$ cat src/rtl/jb_poll_sched_if.sv
`default_nettype none
// ---------------------------------------------------------------------------
// jb_poll_sched_if : scheduler <-> JOYBUS host transceiver TX/RX link
// Rev 1.0
// ---------------------------------------------------------------------------
interface jb_poll_sched_if;
  logic        tx_start;
  logic [7:0]  tx_cmd;
  logic        tx_done;
  logic        rx_done;
  logic [31:0] rx_data;

  modport master (output tx_start, tx_cmd, input tx_done, rx_done, rx_data);
  modport slave  (input tx_start, tx_cmd, output tx_done, rx_done, rx_data);
endinterface
`default_nettype wire

$ cat src/rtl/jb_poll_sched.sv
`default_nettype none
// ---------------------------------------------------------------------------
// jb_poll_sched : periodic poll / software command scheduler for JOYBUS host
// Optional statistics counters: define JB_SCHED_STATS_EN.   Rev 1.0
// ---------------------------------------------------------------------------
module jb_poll_sched #(
  parameter int POLL_PERIOD = 416667,
  parameter int RX_TIMEOUT  = 2500,
  parameter int GAP_CYCLES  = 50,
  parameter int MAX_RETRY   = 2
) (
  input  logic            clk,
  input  logic            rst,
  input  logic            poll_en,
  input  logic            cmd_req,
  input  logic [7:0]      cmd_byte,
  output logic            cmd_ack,
  jb_poll_sched_if.master host,
  output logic [31:0]     resp_data,
  output logic [7:0]      resp_cmd,
  output logic            resp_valid,
  output logic            timeout_err,
  output logic            btn_A,
  output logic            btn_B,
  output logic            btn_Z,
  output logic            btn_S,
  output logic            busy
`ifdef JB_SCHED_STATS_EN
  ,
  output logic [15:0]     poll_count,
  output logic [15:0]     retry_count,
  output logic [15:0]     err_count
`endif
);

  localparam int PW   = (POLL_PERIOD > 1) ? $clog2(POLL_PERIOD) : 1;
  localparam int TMAX = (RX_TIMEOUT > GAP_CYCLES) ? RX_TIMEOUT : GAP_CYCLES;
  localparam int TW   = $clog2(TMAX + 1);
  localparam int RW   = (MAX_RETRY > 0) ? $clog2(MAX_RETRY + 1) : 1;

  localparam logic [PW-1:0] POLL_LAST = PW'(POLL_PERIOD - 1);
  localparam logic [TW-1:0] TMO_LOAD  = TW'(RX_TIMEOUT - 2);
  localparam logic [TW-1:0] GAP_LOAD  = TW'(GAP_CYCLES - 1);
  localparam logic [RW-1:0] RETRY_LIM = RW'(MAX_RETRY);
  localparam logic [7:0]    POLL_CMD  = 8'h01;

  typedef enum logic [2:0] {IDLE, ISSUE, WAIT_TX, WAIT_RX, GAP} state_t;

  state_t        state;
  logic [PW-1:0] poll_cnt;
  logic [TW-1:0] tmr;
  logic [RW-1:0] retry_cnt;
  logic          retry_pend;
  logic [3:0]    btn;
  logic          poll_due;
  logic          poll_launch;

  assign poll_due    = (poll_cnt == POLL_LAST);
  assign poll_launch = (state == IDLE) && !cmd_req && poll_due;
  assign busy        = (state != IDLE);
  assign {btn_A, btn_B, btn_Z, btn_S} = btn;

  always_ff @(posedge clk) begin
    if (rst || !poll_en || poll_launch)
      poll_cnt <= '0;
    else if (!poll_due)
      poll_cnt <= poll_cnt + PW'(1);
  end

  always_ff @(posedge clk) begin
    if (rst) begin
      state         <= IDLE;
      tmr           <= '0;
      retry_cnt     <= '0;
      retry_pend    <= 1'b0;
      host.tx_start <= 1'b0;
      host.tx_cmd   <= 8'h00;
      cmd_ack       <= 1'b0;
      resp_data     <= '0;
      resp_cmd      <= 8'h00;
      resp_valid    <= 1'b0;
      timeout_err   <= 1'b0;
      btn           <= 4'h0;
    end else begin
      host.tx_start <= 1'b0;
      cmd_ack       <= 1'b0;
      resp_valid    <= 1'b0;
      timeout_err   <= 1'b0;
      case (state)
        IDLE: begin
          if (cmd_req) begin
            host.tx_cmd   <= cmd_byte;
            host.tx_start <= 1'b1;
            cmd_ack       <= 1'b1;
            retry_cnt     <= '0;
            state         <= ISSUE;
          end else if (poll_due) begin
            host.tx_cmd   <= POLL_CMD;
            host.tx_start <= 1'b1;
            retry_cnt     <= '0;
            state         <= ISSUE;
          end
        end
        ISSUE: state <= WAIT_TX;
        WAIT_TX: begin
          // The response window spans RX_TIMEOUT cycles starting at the tx_done cycle.
          if (host.tx_done) begin
            tmr   <= TMO_LOAD;
            state <= WAIT_RX;
          end
        end
        WAIT_RX: begin
          if (host.rx_done) begin
            resp_data  <= host.rx_data;
            resp_cmd   <= host.tx_cmd;
            resp_valid <= 1'b1;
            if (host.tx_cmd == POLL_CMD)
              btn <= host.rx_data[31:28];
            retry_pend <= 1'b0;
            tmr        <= GAP_LOAD;
            state      <= GAP;
          end else if (tmr == '0) begin
            if (retry_cnt != RETRY_LIM) begin
              retry_cnt  <= retry_cnt + RW'(1);
              retry_pend <= 1'b1;
            end else begin
              timeout_err <= 1'b1;
              retry_pend  <= 1'b0;
            end
            tmr   <= GAP_LOAD;
            state <= GAP;
          end else begin
            tmr <= tmr - TW'(1);
          end
        end
        GAP: begin
          // A pending retry reissues the same byte without re-arbitrating.
          if (tmr == '0) begin
            if (retry_pend) begin
              host.tx_start <= 1'b1;
              retry_pend    <= 1'b0;
              state         <= ISSUE;
            end else begin
              state <= IDLE;
            end
          end else begin
            tmr <= tmr - TW'(1);
          end
        end
        default: state <= IDLE;
      endcase
    end
  end

`ifdef JB_SCHED_STATS_EN
  logic retry_evt;
  assign retry_evt = (state == WAIT_RX) && !host.rx_done && (tmr == '0) &&
                     (retry_cnt != RETRY_LIM);

  always_ff @(posedge clk) begin
    if (rst) begin
      poll_count  <= 16'h0000;
      retry_count <= 16'h0000;
      err_count   <= 16'h0000;
    end else begin
      if (resp_valid && (resp_cmd == POLL_CMD) && (poll_count != 16'hFFFF))
        poll_count <= poll_count + 16'd1;
      if (retry_evt && (retry_count != 16'hFFFF))
        retry_count <= retry_count + 16'd1;
      if (timeout_err && (err_count != 16'hFFFF))
        err_count <= err_count + 16'd1;
    end
  end
`else
  // statistics counters are not built in this configuration
`endif

endmodule
`default_nettype wire

$ cat src/flat_wrapper.sv
// flat-port wrapper written by rule: the top's interface ports become plain ports
module jb_poll_sched_flat 
#(
  parameter int POLL_PERIOD = 416667,
  parameter int RX_TIMEOUT  = 2500,
  parameter int GAP_CYCLES  = 50,
  parameter int MAX_RETRY   = 2
)
  (clk, rst, poll_en, cmd_req, cmd_byte, cmd_ack, resp_data, resp_cmd, resp_valid, timeout_err, btn_A, btn_B, btn_Z, btn_S, busy, host_tx_start, host_tx_cmd, host_tx_done, host_rx_done, host_rx_data);
  jb_poll_sched_if host_i ();
  input  logic clk;
  input  logic rst;
  input  logic poll_en;
  input  logic cmd_req;
  input  logic [7:0] cmd_byte;
  output logic cmd_ack;
  output logic [31:0] resp_data;
  output logic [7:0] resp_cmd;
  output logic resp_valid;
  output logic timeout_err;
  output logic btn_A;
  output logic btn_B;
  output logic btn_Z;
  output logic btn_S;
  output logic busy;
  output wire logic [$bits(host_i.tx_start)-1:0] host_tx_start;
  output wire logic [$bits(host_i.tx_cmd)-1:0] host_tx_cmd;
  input wire logic [$bits(host_i.tx_done)-1:0] host_tx_done;
  input wire logic [$bits(host_i.rx_done)-1:0] host_rx_done;
  input wire logic [$bits(host_i.rx_data)-1:0] host_rx_data;
  assign host_tx_start = host_i.tx_start;
  assign host_tx_cmd = host_i.tx_cmd;
  assign host_i.tx_done = host_tx_done;
  assign host_i.rx_done = host_rx_done;
  assign host_i.rx_data = host_rx_data;
  jb_poll_sched #(.POLL_PERIOD(POLL_PERIOD), .RX_TIMEOUT(RX_TIMEOUT), .GAP_CYCLES(GAP_CYCLES), .MAX_RETRY(MAX_RETRY)) u_core (.clk(clk), .rst(rst), .poll_en(poll_en), .cmd_req(cmd_req), .cmd_byte(cmd_byte), .cmd_ack(cmd_ack), .host(host_i), .resp_data(resp_data), .resp_cmd(resp_cmd), .resp_valid(resp_valid), .timeout_err(timeout_err), .btn_A(btn_A), .btn_B(btn_B), .btn_Z(btn_Z), .btn_S(btn_S), .busy(busy));
endmodule
$ cat config.mk
export PLATFORM = asap7
export DESIGN_NAME = jb_poll_sched_flat
export DESIGN_NICKNAME = d
export VERILOG_FILES = /design/src/rtl/jb_poll_sched_if.sv /design/src/rtl/jb_poll_sched.sv /design/src/flat_wrapper.sv
export SDC_FILE = /design/constraint.sdc
export NUM_CORES = 1
export LEC_CHECK = 0
export BUFFER_PORTS_ARGS = -buffer_cell BUFx2_ASAP7_75t_R
export CAP_MARGIN = 40
export CORE_UTILIZATION = 50
export CORNER = TC
export CTS_CLUSTER_DIAMETER = 40
export DETAILED_ROUTE_END_ITERATION = 10
export PLACE_DENSITY = 0.78
export SYNTH_ARGS = -nofsm -noshare
export SYNTH_HDL_FRONTEND = slang
export SYNTH_SLANG_ARGS = --single-unit
export TNS_END_PERCENT = 5
$ cat constraint.sdc
# times in ps, capacitances in fF
create_clock -name clk -period 320 [get_ports clk]
set_input_delay 32 -clock clk [delete_from_list [all_inputs] [get_ports clk]]
set_output_delay 32 -clock clk [all_outputs]
set_load 2 [all_outputs]
# Word level (Yosys, flattened, before mapping)
# Index checks and enable logic that the tools add are counted.
# totals
ff_bits	93
in_bits	46
output_inout_bits	57
# classes
add_sub_neg	3
eq_ne	15
muxes	34
bitwise	3
n_reduce_logical	23
# op_table
cell	count
$mux W12	4
$pmux W12 S3	1
$add A19 B1 Y19 const B	1
$eq A19 B19 Y1 const B	1
$mux W3	6
$mux W8	2
$pmux W3 S5	1
$logic_not A12 Y1	1
$mux W1	12
$sub A12 B1 Y12 const B	1
$mux W2	5
$reduce_and A3 Y1	3
$eq A8 B1 Y1 const B	1
$ne A2 B2 Y1 const B	4
$eq A3 B2 Y1 const B	2
$ne A2 B1 Y1 const B	3
$ne A3 B2 Y1 const B	2
$reduce_bool A2 Y1	3
$reduce_bool A3 Y1	2
$reduce_and A5 Y1	1
$pmux W1 S2	2
$pmux W2 S2	1
$reduce_and A2 Y1	2
$reduce_and A4 Y1	1
other kinds (10)	16

# Logic depth before layout (Yosys ltp)
# Gate-level depths: netlist of the first run.
# logic_depth
ltp_word	5
mapped_depth	10
ltp_nobuf	6

# Least setup slack after synthesis of the first run
# OpenSTA, ideal clock, no wires.
# synth_path
path_kind	register to register
startpoint	register u_core.poll_cnt[0]
endpoint	register u_core.poll_cnt[18]
setup_time_ps	15.0
arrival_ps	346.4
required_ps	305.0
path_slack_ps	-41.3
path_stages_with_launch	8
period_less_slack_ps	361.3
path_cell_list	DFFHQNx1 > OR5x1 > OR4x1 > OR5x1 > BUFx3 > OR5x1 > XNOR2x1 > AND2x4
# synth_via
elab_chain_len	3
word_cells_on_any_way	4
classes_between	1 x add/sub; 1 x eq/ne; 2 x reduce/logical
# synth_lines
item	line	source
start, declared	jb_poll_sched.sv:50	logic [PW-1:0] poll_cnt;
start signal, assigned	jb_poll_sched.sv:67	poll_cnt <= poll_cnt + PW'(1);
parallel branches: the longest is 3 deep, another holds $add A19 B1 Y19	--	
# Parallel ways; which one is timed is not known.
# A chain may end at the register's enable or synchronous reset.

# Final worst setup path of the first run
# layout_path
startpoint	register u_core.poll_cnt[2]
endpoint	register u_core.poll_cnt[17]
# The elaborated chain is that of the path after synthesis.

==> results.tsv, run 1 <==
metric	value	unit
cp_max_fo	3	
p_per_area	10400	nW/um2
seq_area_frac_synth	45.5	%
final_cell_mix	BUFx2, DFFHQNx1, INVx1	
cts-htree-levels	3	
r2r_end	u_core.poll_cnt[17]	
port_buffers	102	
path_clk_slew	29	ps
worstSetupPathType	register to register	
cts_tree	built	
cts_sinks	93	
hpwlAfterDp	887	um
final_net_count	678	
synth.area.top_cells	DFFHQNx1, OA211x2, AO21x1	
arrival	366	ps
drt_iter0_drc	97	
max_stage_delay	57	ps
period_needed	313	ps
synth.ff_latch_count	93	
yosysTopAreaCell	DFFHQNx1	
cts_buffers	9	
final_cells	717	
vdd_drop_max	6.53	mV
max_freq	3200	MHz
timing.hold.ws	7.59	ps
hp-class	input port to register	
reg2reg_slack	7	ps
synth_cell_types	27	
setup_viol	0	
insertion_delay	66	ps
wl_per_cell	1.75	um
wl_m3	593	um
initial_utilization	50.9	%
finClkSkew	4.82	ps
die_x	12.9	um
rsz0062_at_grt	true	
max_cap_viol_count	0	
root_buffer	BUFx4	
critPathLaunchType	register	
place_congestion	0.519	
hold_path_depth	4	
yosysTopAreaCellShare	45.5	%
antenna_cells	0	
first_pass_iters	4	
viasPerCell	6.65	
die_height	12.9	um
r2r_start	u_core.poll_cnt[2]	
coreArea	117	um2
critPathSlowestCell	DFFHQNx1	
slew_viol_final	0	
finish.utilization	65.0	%
outcome	complete, no violations	
grt-ovfl-total	0	
mappedNetlistArea	59.6	um2
slew_headroom	66.2	%
drc	0	
end_kind	register	
drtAntennaViolNets	0	
worstPathCellList	OR5x1, OR4x1, OR5x1, BUFx3, OR3x1, OR2x2, AOI21x1	
min_from	cmd_byte[0]	
ioPinCount	103	
holdPathEnd	u_core.host.tx_cmd[0]	
reg2reg_depth	7	
power.leakage	77.4	nW
dieArea	167	um2
grt_pass1_wl	2.04	mm
grt_pass1_vias	4539	
syn2layout_area_growth	27.8	%
synth_cells	470	
tightest_slew	108	ps
wl_m4	140	um
path_common_cell	OR5x1	
fillerInstances	565	
grt_usage	9.30	%
m2Wirelength	476	um
min_period_over_period	97.7	%
finalPower	794	uW
path_delay_family	simple AND/OR/NAND/NOR gates	
finalHoldViolCount	0	
final_common_cell	BUFx2	
critPathBufInv	1	
grt_max_degree	42	
placed_cells	653	
synth.avg_cell_area	0.127	um2
required	373	ps
clockBufferDepth	2	
num_rows	40	
num_vias	4767	
drive_above_1_share	43.6	%
synth_warnings	1	
syn-num-nets	516	
drt_wl_total	1.25	mm
-- cells by family after synthesis --
group	Yosys count	share of synthesized area, %
buffers and inverters	109	9.44
XOR/XNOR	4	1.10
flip-flops	93	45.5
AND/OR/NAND/NOR	117	17.9
AO/OA/AOI/OAI	147	26.1
-- report_power, final --
group / leakage [nW] / total (mW) / switching (mW) / internal, mW
sequential: 20.5 / 0.371 / 0.00772 / 0.363
clock: 3.76 / 0.284 / 0.121 / 0.163
combinational: 53.2 / 0.140 / 0.0722 / 0.0678
-- stage by stage --
stage	cell area, um2	setup slack (ps)	setup TNS [ps]
detailed placement	69.9	6.13	0
CTS	75.9	1.31	0
floorplan	59.6	-36.8	-135
global route	76.2	-2.31	-3.34
global placement	69.9	11.4	0
finish	76.2	7.39	0
-- sequential cells by signal, summed over array words and instances, names as in the netlist, 2 cells and up --
signal              cells
u_core.resp_cmd         8
u_core.resp_data       32
u_core.retry_cnt        2
u_core.tmr             12
u_core.poll_cnt        19
u_core.btn              4
u_core.state            3
u_core.host.tx_cmd      8
-- what timing repair did --
item	CTS	global route
hold buffers	45	1
setup endpoints to repair	0	2
hold endpoints to repair	43	1
setup buffers	0	2
gates resized for setup	0	1
-- worst reg2reg max path, delay by kind of cell (launching register included) --
kind            cells  stage delay [ps]
buf+inv             1               25
flops               1               57
simple gates        5              207
compound gates      1               13
-- cell usage after synthesis, drive strengths merged --
cell type,instances
XOR2,3
NOR2,10
AO21,55
OAI21,7
AND3,21
AO32,8
AOI22,1
OR3,14
BUF,29
AOI221,1
DFFHQN,93
AND2,9
XNOR2,1
INV,80
OR4,4
OA22,1
OA21,9
NAND2,34
AO22,1
OR2,11
AND5,5
OR5,3
OA211,49
AOI21,15
AND4,6
-- worst max path at each step --
stage | cells past startpoint | from | endpoint
detailed placement | 6 | u_core.poll_cnt[4] | u_core.poll_cnt[18]
global route | 7 | u_core.poll_cnt[2] | u_core.poll_cnt[17]
finish | 7 | u_core.poll_cnt[2] | u_core.poll_cnt[17]
CTS | 6 | u_core.poll_cnt[4] | u_core.poll_cnt[18]
floorplan | 7 | u_core.poll_cnt[0] | u_core.poll_cnt[18]
global placement | 6 | u_core.poll_cnt[4] | u_core.poll_cnt[18]
-- per-layer routing --
layer / vias up / part of all wire [%] / global-route usage [%]
M1: 1922 / - / -
M2: 2499 / 38 / 21.0
M3: 288 / 47 / 18.2
M4: 58 / 11 / 3.70
M5: 0 / 3.4 / 2.61
M6: 0 / 0 / 0
M7: - / 0 / 0
-- area by class of cell --
class | instances | area [um2] | area share, %
Timing Repair Buffer | 180 | 13.6 | 17.8
Sequential cell | 93 | 27.1 | 35.6
Multi-Input combinational cell | 268 | 27.0 | 35.4
Tap cell | 80 | 2.33 | 3.06
Inverter | 80 | 3.50 | 4.59
Clock buffer | 15 | 2.58 | 3.39
Clock inverter | 1 | 0.102 | 0.134
(Power assumes the default switching activity.)
==> run 2: changes to the inputs <==
--- a/config.mk
+++ b/config.mk
@@ -5,13 +5,15 @@
 export SDC_FILE = /design/constraint.sdc
 export NUM_CORES = 1
 export LEC_CHECK = 0
+export ABC_AREA = 1
 export BUFFER_PORTS_ARGS = -buffer_cell BUFx2_ASAP7_75t_R
 export CAP_MARGIN = 40
-export CORE_UTILIZATION = 50
+export CORE_UTILIZATION = 51
 export CORNER = TC
 export CTS_CLUSTER_DIAMETER = 40
 export DETAILED_ROUTE_END_ITERATION = 10
 export PLACE_DENSITY = 0.78
+export SETUP_SLACK_MARGIN = 10.0
 export SYNTH_ARGS = -nofsm -noshare
 export SYNTH_HDL_FRONTEND = slang
 export SYNTH_SLANG_ARGS = --single-unit
==> run 2 against run 1 <==
  * Via count up 12%
  * First-iteration DRC count down 33%
  * Power up 15%
  * Critical endpoint is now u_core.tmr[9]
  * Sequential power up 9.2%
  * Sequential cell count unchanged
  * Non-clock buffer count up 14
==> results.tsv, run 2 <==
metric	value	unit	change
hp-class	input port to register		unchanged
slew_viol_final	0		unchanged
r2r_start	u_core.tmr[0]		was u_core.poll_cnt[2]
period_needed	298	ps	was 313 ps
placed_cells	748		was 653
tightest_slew	126	ps	was 108 ps
first_pass_iters	3		was 4
synth.avg_cell_area	0.121	um2	was 0.127 um2
num_rows	42		was 40
die_height	13.7	um	was 12.9 um
synth_ff_type	DFFHQNx1		unchanged
largest_reg_flops	32		unchanged
port_buffers	102		unchanged
final_cells	845		was 717
yosysTopAreaCellShare	39.1	%	was 45.5%
grt_pass1_wl	2.31	mm	was 2.04 mm
synthTopCellsByCount	INVx1, DFFHQNx1, OA21x2		was DFFHQNx1, INVx1, AO21x1
drtAntennaViolNets	0		unchanged
min_period_over_period	93.3	%	was 97.7%
reg2reg_depth	9		was 7
final_cell_mix	BUFx2, INVx1, DFFHQNx1		was BUFx2, DFFHQNx1, INVx1
critPathLaunchType	register		unchanged
antenna_cells	0		unchanged
finalPower	917	uW	was 794 uW
worstSetupPathType	register to register		unchanged
synth.area.top_cells	DFFHQNx1, OA21x2, NAND2x1		was DFFHQNx1, OA211x2, AO21x1
yosysMostFrequentCell	INVx1		was DFFHQNx1
coreArea	132	um2	was 117 um2
num_vias	5355		was 4767
viasPerCell	6.34		was 6.65
grt-ovfl-total	0		unchanged
final_net_count	802		was 678
min_from	host_rx_data[31]		was cmd_byte[0]
synthArstFlopShare	0	%	unchanged
top_register	u_core.resp_data		unchanged
cts_resized	0		unchanged
end_kind	register		unchanged
grt_usage	9.55	%	was 9.30%
root_buffer	BUFx4		unchanged
power.leakage	84.5	nW	was 77.4 nW
post-cts-setup-buffers	0		unchanged
die_x	13.7	um	was 12.9 um
synth_warnings	1		unchanged
fin_setup_tns	0	ps	unchanged
finalHoldViolCount	0		unchanged
cts_sinks	93		unchanged
syn-num-nets	618		was 516
cp_max_fo	8		was 3
final_common_cell	BUFx2		unchanged
cts-htree-levels	3		unchanged
reg2reg_slack	22	ps	was 7 ps
holdPathEnd	u_core.resp_data[31]		was u_core.host.tx_cmd[0]
rsz0062_at_grt	false		was true
dp_slack	29.0	ps	was 6.13 ps
hpwlAfterDp	1.02	mm	was 887 um
insertion_delay	67	ps	was 66 ps
wl_per_cell	1.73	um	was 1.75 um
drt_iter0_drc	65		was 97
hold_path_depth	3		was 4
slew_headroom	60.6	%	was 66.2%
setup_viol	0		unchanged
max_cap_viol_count	0		unchanged
yosysTopAreaCell	DFFHQNx1		unchanged
synth_cells	572		was 470
initial_utilization	52.7	%	was 50.9%
synth_cell_types	32		was 27
path_clk_slew	29	ps	about the same
cts_buffers	9		unchanged
drive_above_1_share	44.5	%	was 43.6%
seq_area_frac_synth	39.1	%	was 45.5%
grt_max_degree	47		was 42
worst_slack	21.5	ps	was 7.39 ps
ioPinCount	103		unchanged
mappedNetlistArea	69.4	um2	was 59.6 um2
clockBufferDepth	2		unchanged
fillerInstances	649		was 565
drt_wl_total	1.46	mm	was 1.25 mm
cts_tree	built		unchanged
dieArea	187	um2	was 167 um2
drc	0		unchanged
vdd_drop_max	4.23	mV	was 6.53 mV
required	381	ps	was 373 ps
r2r_end	u_core.tmr[9]		was u_core.poll_cnt[17]
syn2layout_area_growth	24.6	%	was 27.8%
synth.ff_latch_count	93		unchanged
grt_pass1_vias	5041		was 4539
p_per_area	10600	nW/um2	was 10400 nW/um2
arrival	360	ps	was 366 ps
outcome	complete, no violations		unchanged
finClkSkew	5.28	ps	was 4.82 ps
top_regs	u_core.resp_data x32, u_core.poll_cnt x19, u_core.tmr x12		unchanged
place_congestion	0.571		was 0.519
max_freq	3350	MHz	was 3200 MHz
-- run 2: cell types whose count changed after synthesis, sizes merged, moves of 27 or more --
cell | previous run | this run
OA21 | 9 | 81
INV | 80 | 115
OA211 | 49 | 0
NAND2 | 34 | 61
NOR2 | 10 | 49
AO21 | 55 | 11
-- run 2: critical path, stage by stage (launching register included) --
cell      delay (ps)
DFFHQNx1          71
NAND2x2           30
NOR2x2            24
AND2x4            29
NAND2x2           18
NOR2x2            28
NOR2x2            39
INVx5             18
NAND2x1           16
AOI21x1           12
-- run 2: repair_timing --
item                       4_1_cts  5_1_grt
hold endpoints to repair        45       17
hold buffers                    64       17
setup endpoints to repair        0        0
-- run 2: how the worst max path moves through the flow --
stage | start | to | slack [ps] | cells after the start
floorplan | u_core.tmr[0] | u_core.tmr[6] | 41 | 8
detailed placement | u_core.tmr[0] | u_core.tmr[0] | 29 | 8
global route | u_core.tmr[0] | u_core.tmr[3] | 12 | 9
global placement | u_core.tmr[0] | u_core.tmr[0] | 37 | 8
finish | u_core.tmr[0] | u_core.tmr[9] | 22 | 9
CTS | u_core.tmr[0] | u_core.tmr[9] | 25 | 9
-- run 2: per-layer routing --
metal	GRT usage [%]	routed length, um	share of wire [%]
M2	21.9	560	38
M7	0	0	0
M3	18.9	692	47
M4	2.66	161	11
M5	3.16	47	3.2
M6	0	0	0
-- run 2: layout make-up --
cell class	instances	area, um2	area share, %
Multi-Input combinational cell	343	35.6	41.1
Clock inverter	6	0.773	0.893
Inverter	115	5.18	5.98
Sequential cell	93	27.1	31.4
Clock buffer	10	0.991	1.15
Timing Repair Buffer	194	14.4	16.7
Tap cell	84	2.45	2.83
-- run 2: metrics by stage --
| step | hold WS, ps | utilization, % | area, um2 |
|---|---|---|---|
| after floorplan | 35.3 | - | 69.4 |
| after global placement | 52.7 | 59.9 | 78.8 |
| after detailed placement | 53.5 | 59.9 | 78.8 |
| after CTS | 0.0935 | 64.8 | 85.2 |
| after global routing | 1.06 | 65.7 | 86.5 |
| final | 4.99 | 65.7 | 86.5 |
-- run 2: kinds of logic after synthesis --
group	Yosys count	share of synthesized area, %
xor gates and xnor gates	11	2.54
DFF	93	39.1
and+or+nand+nor	188	26.4
AOI/OAI and AO/OA	144	22.3
buffers and inverters	136	9.67
-- run 2: power by group --
part           internal [mW]  switching, mW  total (mW)
clock network         0.0647          0.127       0.192
registers              0.386         0.0190       0.405
logic                  0.142          0.178       0.320
total                  0.593          0.324       0.917
==> run 3: changes to the inputs <==
--- a/config.mk
+++ b/config.mk
@@ -8,11 +8,11 @@
 export ABC_AREA = 1
 export BUFFER_PORTS_ARGS = -buffer_cell BUFx2_ASAP7_75t_R
 export CAP_MARGIN = 40
-export CORE_UTILIZATION = 51
+export CORE_UTILIZATION = 57
 export CORNER = TC
 export CTS_CLUSTER_DIAMETER = 40
 export DETAILED_ROUTE_END_ITERATION = 10
-export PLACE_DENSITY = 0.78
+export PLACE_DENSITY = 0.83
 export SETUP_SLACK_MARGIN = 10.0
 export SYNTH_ARGS = -nofsm -noshare
 export SYNTH_HDL_FRONTEND = slang
==> constraint.sdc (replaced) <==
# times in ps, capacitances in fF
create_clock -name clk -period 380 [get_ports clk]
set_input_delay 38 -clock clk [delete_from_list [all_inputs] [get_ports clk]]
set_output_delay 38 -clock clk [all_outputs]
set_load 2 [all_outputs]
==> run 3 against run 2 <==
  * Cell count down 6.0%
  * Sequential power down 16%
  * Worst hold slack worse by 0.71 ps
  * Critical path depth down 1
  * Core utilization up 4.7 points
  * Sequential share of layout area up 1.2 points
  * Combinational power down 18%
  * Sequential cell count unchanged
  * Non-clock buffer count down 47
==> results.tsv, run 3 (same netlist as run 2, synthesis figures left out) <==
metric	value	unit	change
outcome	complete, no violations		unchanged
largest_reg_flops	32		unchanged
min_period_over_period	81.7	%	was 93.3%
insertion_delay	67	ps	about the same
finalHoldViolCount	0		unchanged
slew_viol_final	0		unchanged
num_rows	40		was 42
hpwlAfterDp	1.03	mm	was 1.02 mm
grt_pass1_wl	2.27	mm	was 2.31 mm
drt_wl_total	1.38	mm	was 1.46 mm
dp_slack	76.1	ps	was 29.0 ps
clockPowerShare	24.7	%	was 20.9%
coreArea	118	um2	was 132 um2
max_cap_viol_count	0		unchanged
intPower	530	uW	was 593 uW
initial_utilization	58.6	%	was 52.7%
worst_slack	69.4	ps	was 21.5 ps
p_per_area	9620	nW/um2	was 10600 nW/um2
tightest_slew	126	ps	about the same
grt_usage	10.2	%	was 9.55%
top_regs	u_core.resp_data x32, u_core.poll_cnt x19, u_core.tmr x12		unchanged
power.leakage	81.2	nW	was 84.5 nW
cts_sinks	93		unchanged
rsz0062_at_grt	false		unchanged
setup_viol	0		unchanged
ioPinCount	103		unchanged
viasPerCell	6.44		was 6.34
root_buffer	BUFx4		unchanged
post-cts-setup-buffers	0		unchanged
port_buffers	102		unchanged
final_cell_mix	BUFx2, INVx1, DFFHQNx1		unchanged
slew_headroom	60.6	%	about the same
cts_tree	built		unchanged
pwr-share-comb	32.7	%	was 34.9%
final_common_cell	BUFx2		unchanged
finClkSkew	5.81	ps	was 5.28 ps
p_sw	271	uW	was 324 uW
antenna_cells	0		unchanged
path_clk_slew	29	ps	about the same
switching_share	33.9	%	was 35.4%
grt_max_degree	41		was 47
critPathLaunchType	register		unchanged
cts_resized	0		unchanged
drt_iter0_drc	89		was 65
drive_above_1_share	40.8	%	was 44.5%
drtAntennaViolNets	0		unchanged
period_needed	311	ps	was 298 ps
wl_per_cell	1.74	um	was 1.73 um
wl_m4	137	um	was 161 um
reg2reg_depth	8		was 9
clockBufferDepth	2		unchanged
cts_buffers	9		unchanged
hold_path_depth	2		was 3
hp-class	input port to register		unchanged
syn2layout_area_growth	20.1	%	was 24.6%
drc	0		unchanged
cp_max_fo	16		was 8
vdd_drop_max	6.07	mV	was 4.23 mV
m2Wirelength	537	um	was 560 um
max_freq	3220	MHz	was 3350 MHz
final_cells	794		was 845
first_pass_iters	3		unchanged
worstSetupPathType	register to register		unchanged
top_register	u_core.resp_data		unchanged
num_vias	5113		was 5355
p_seq_share	42.6	%	was 44.2%
die_x	13.0	um	was 13.7 um
end_kind	register		unchanged
die_height	13.0	um	was 13.7 um
cts-htree-levels	3		unchanged
ctsHoldBuffers	41		was 64
place_congestion	0.556		was 0.571
placed_cells	737		was 748
dieArea	170	um2	was 187 um2
grt_pass1_vias	4923		was 5041
arrival	364	ps	was 360 ps
grt-ovfl-total	0		unchanged
wl_m3	656	um	was 692 um
fin_setup_tns	0	ps	unchanged
final_net_count	755		was 802
required	433	ps	was 381 ps
## run 3: cell type report
class	count	area (um2)
Sequential cell	93	27.1
Tap cell	80	2.33
Multi-Input combinational cell	343	35.6
Fill cell	596	35.1
Clock buffer	12	1.68
Inverter	115	5.16
Clock inverter	4	0.627
Timing Repair Buffer	147	10.8
## run 3: path summary, 6_finish.rpt
path / startpoint / to / slack (ps)
setup reg to reg: u_core.poll_cnt[15] / u_core.poll_cnt[18] / 69
hold / removal: cmd_req / u_core.cmd_ack / 4
setup / recovery: u_core.poll_cnt[15] / u_core.poll_cnt[18] / 69
hold reg to reg: u_core.host.tx_cmd[0] / u_core.host.tx_cmd[0] / 53
## run 3: power by group through the flow
| stage | logic (mW) | registers (mW) | clock network [mW] |
|---|---|---|---|
| 4_1_cts | 0.262 | 0.342 | 0.199 |
| 2_1_floorplan | 0.212 | 0.353 | 0 |
| 5_1_grt | 0.274 | 0.343 | 0.208 |
| 3_3_place_gp | 0.250 | 0.354 | 0 |
| 6_report | 0.262 | 0.342 | 0.198 |
| 3_5_place_dp | 0.254 | 0.355 | 0 |
## run 3: stage by stage
step | utilization, % | instance area [um2] | hold slack (ps) | total power, mW
6_report | 70.4 | 83.3 | 4.28 | 0.801
5_1_grt | 70.4 | 83.3 | 1.78 | 0.825
4_1_cts | 70.4 | 83.3 | 2.87 | 0.802
3_5_place_dp | 65.9 | 78.0 | 54.0 | 0.609
3_3_place_gp | 65.9 | 78.0 | 53.0 | 0.605
2_1_floorplan | - | 69.4 | 41.3 | 0.565
## run 3: layer usage
metal	track usage (%)	up-vias	part of all wire [%]
M1	-	2077	-
M2	24.3	2698	39
M3	20.1	281	47
M4	2.45	57	9.9
M5	3.22	0	3.8
M6	0	0	0
M7	0	-	0
## run 3: worst max-delay path, cell delays in order, from the launching register on
cell      delay [ps]
DFFHQNx1          67
INVx1             25
NOR2x1            18
AND2x2            26
NAND2x1           19
NOR2x1            17
AOI21x1           57
INVx1             46
NOR2x1            18
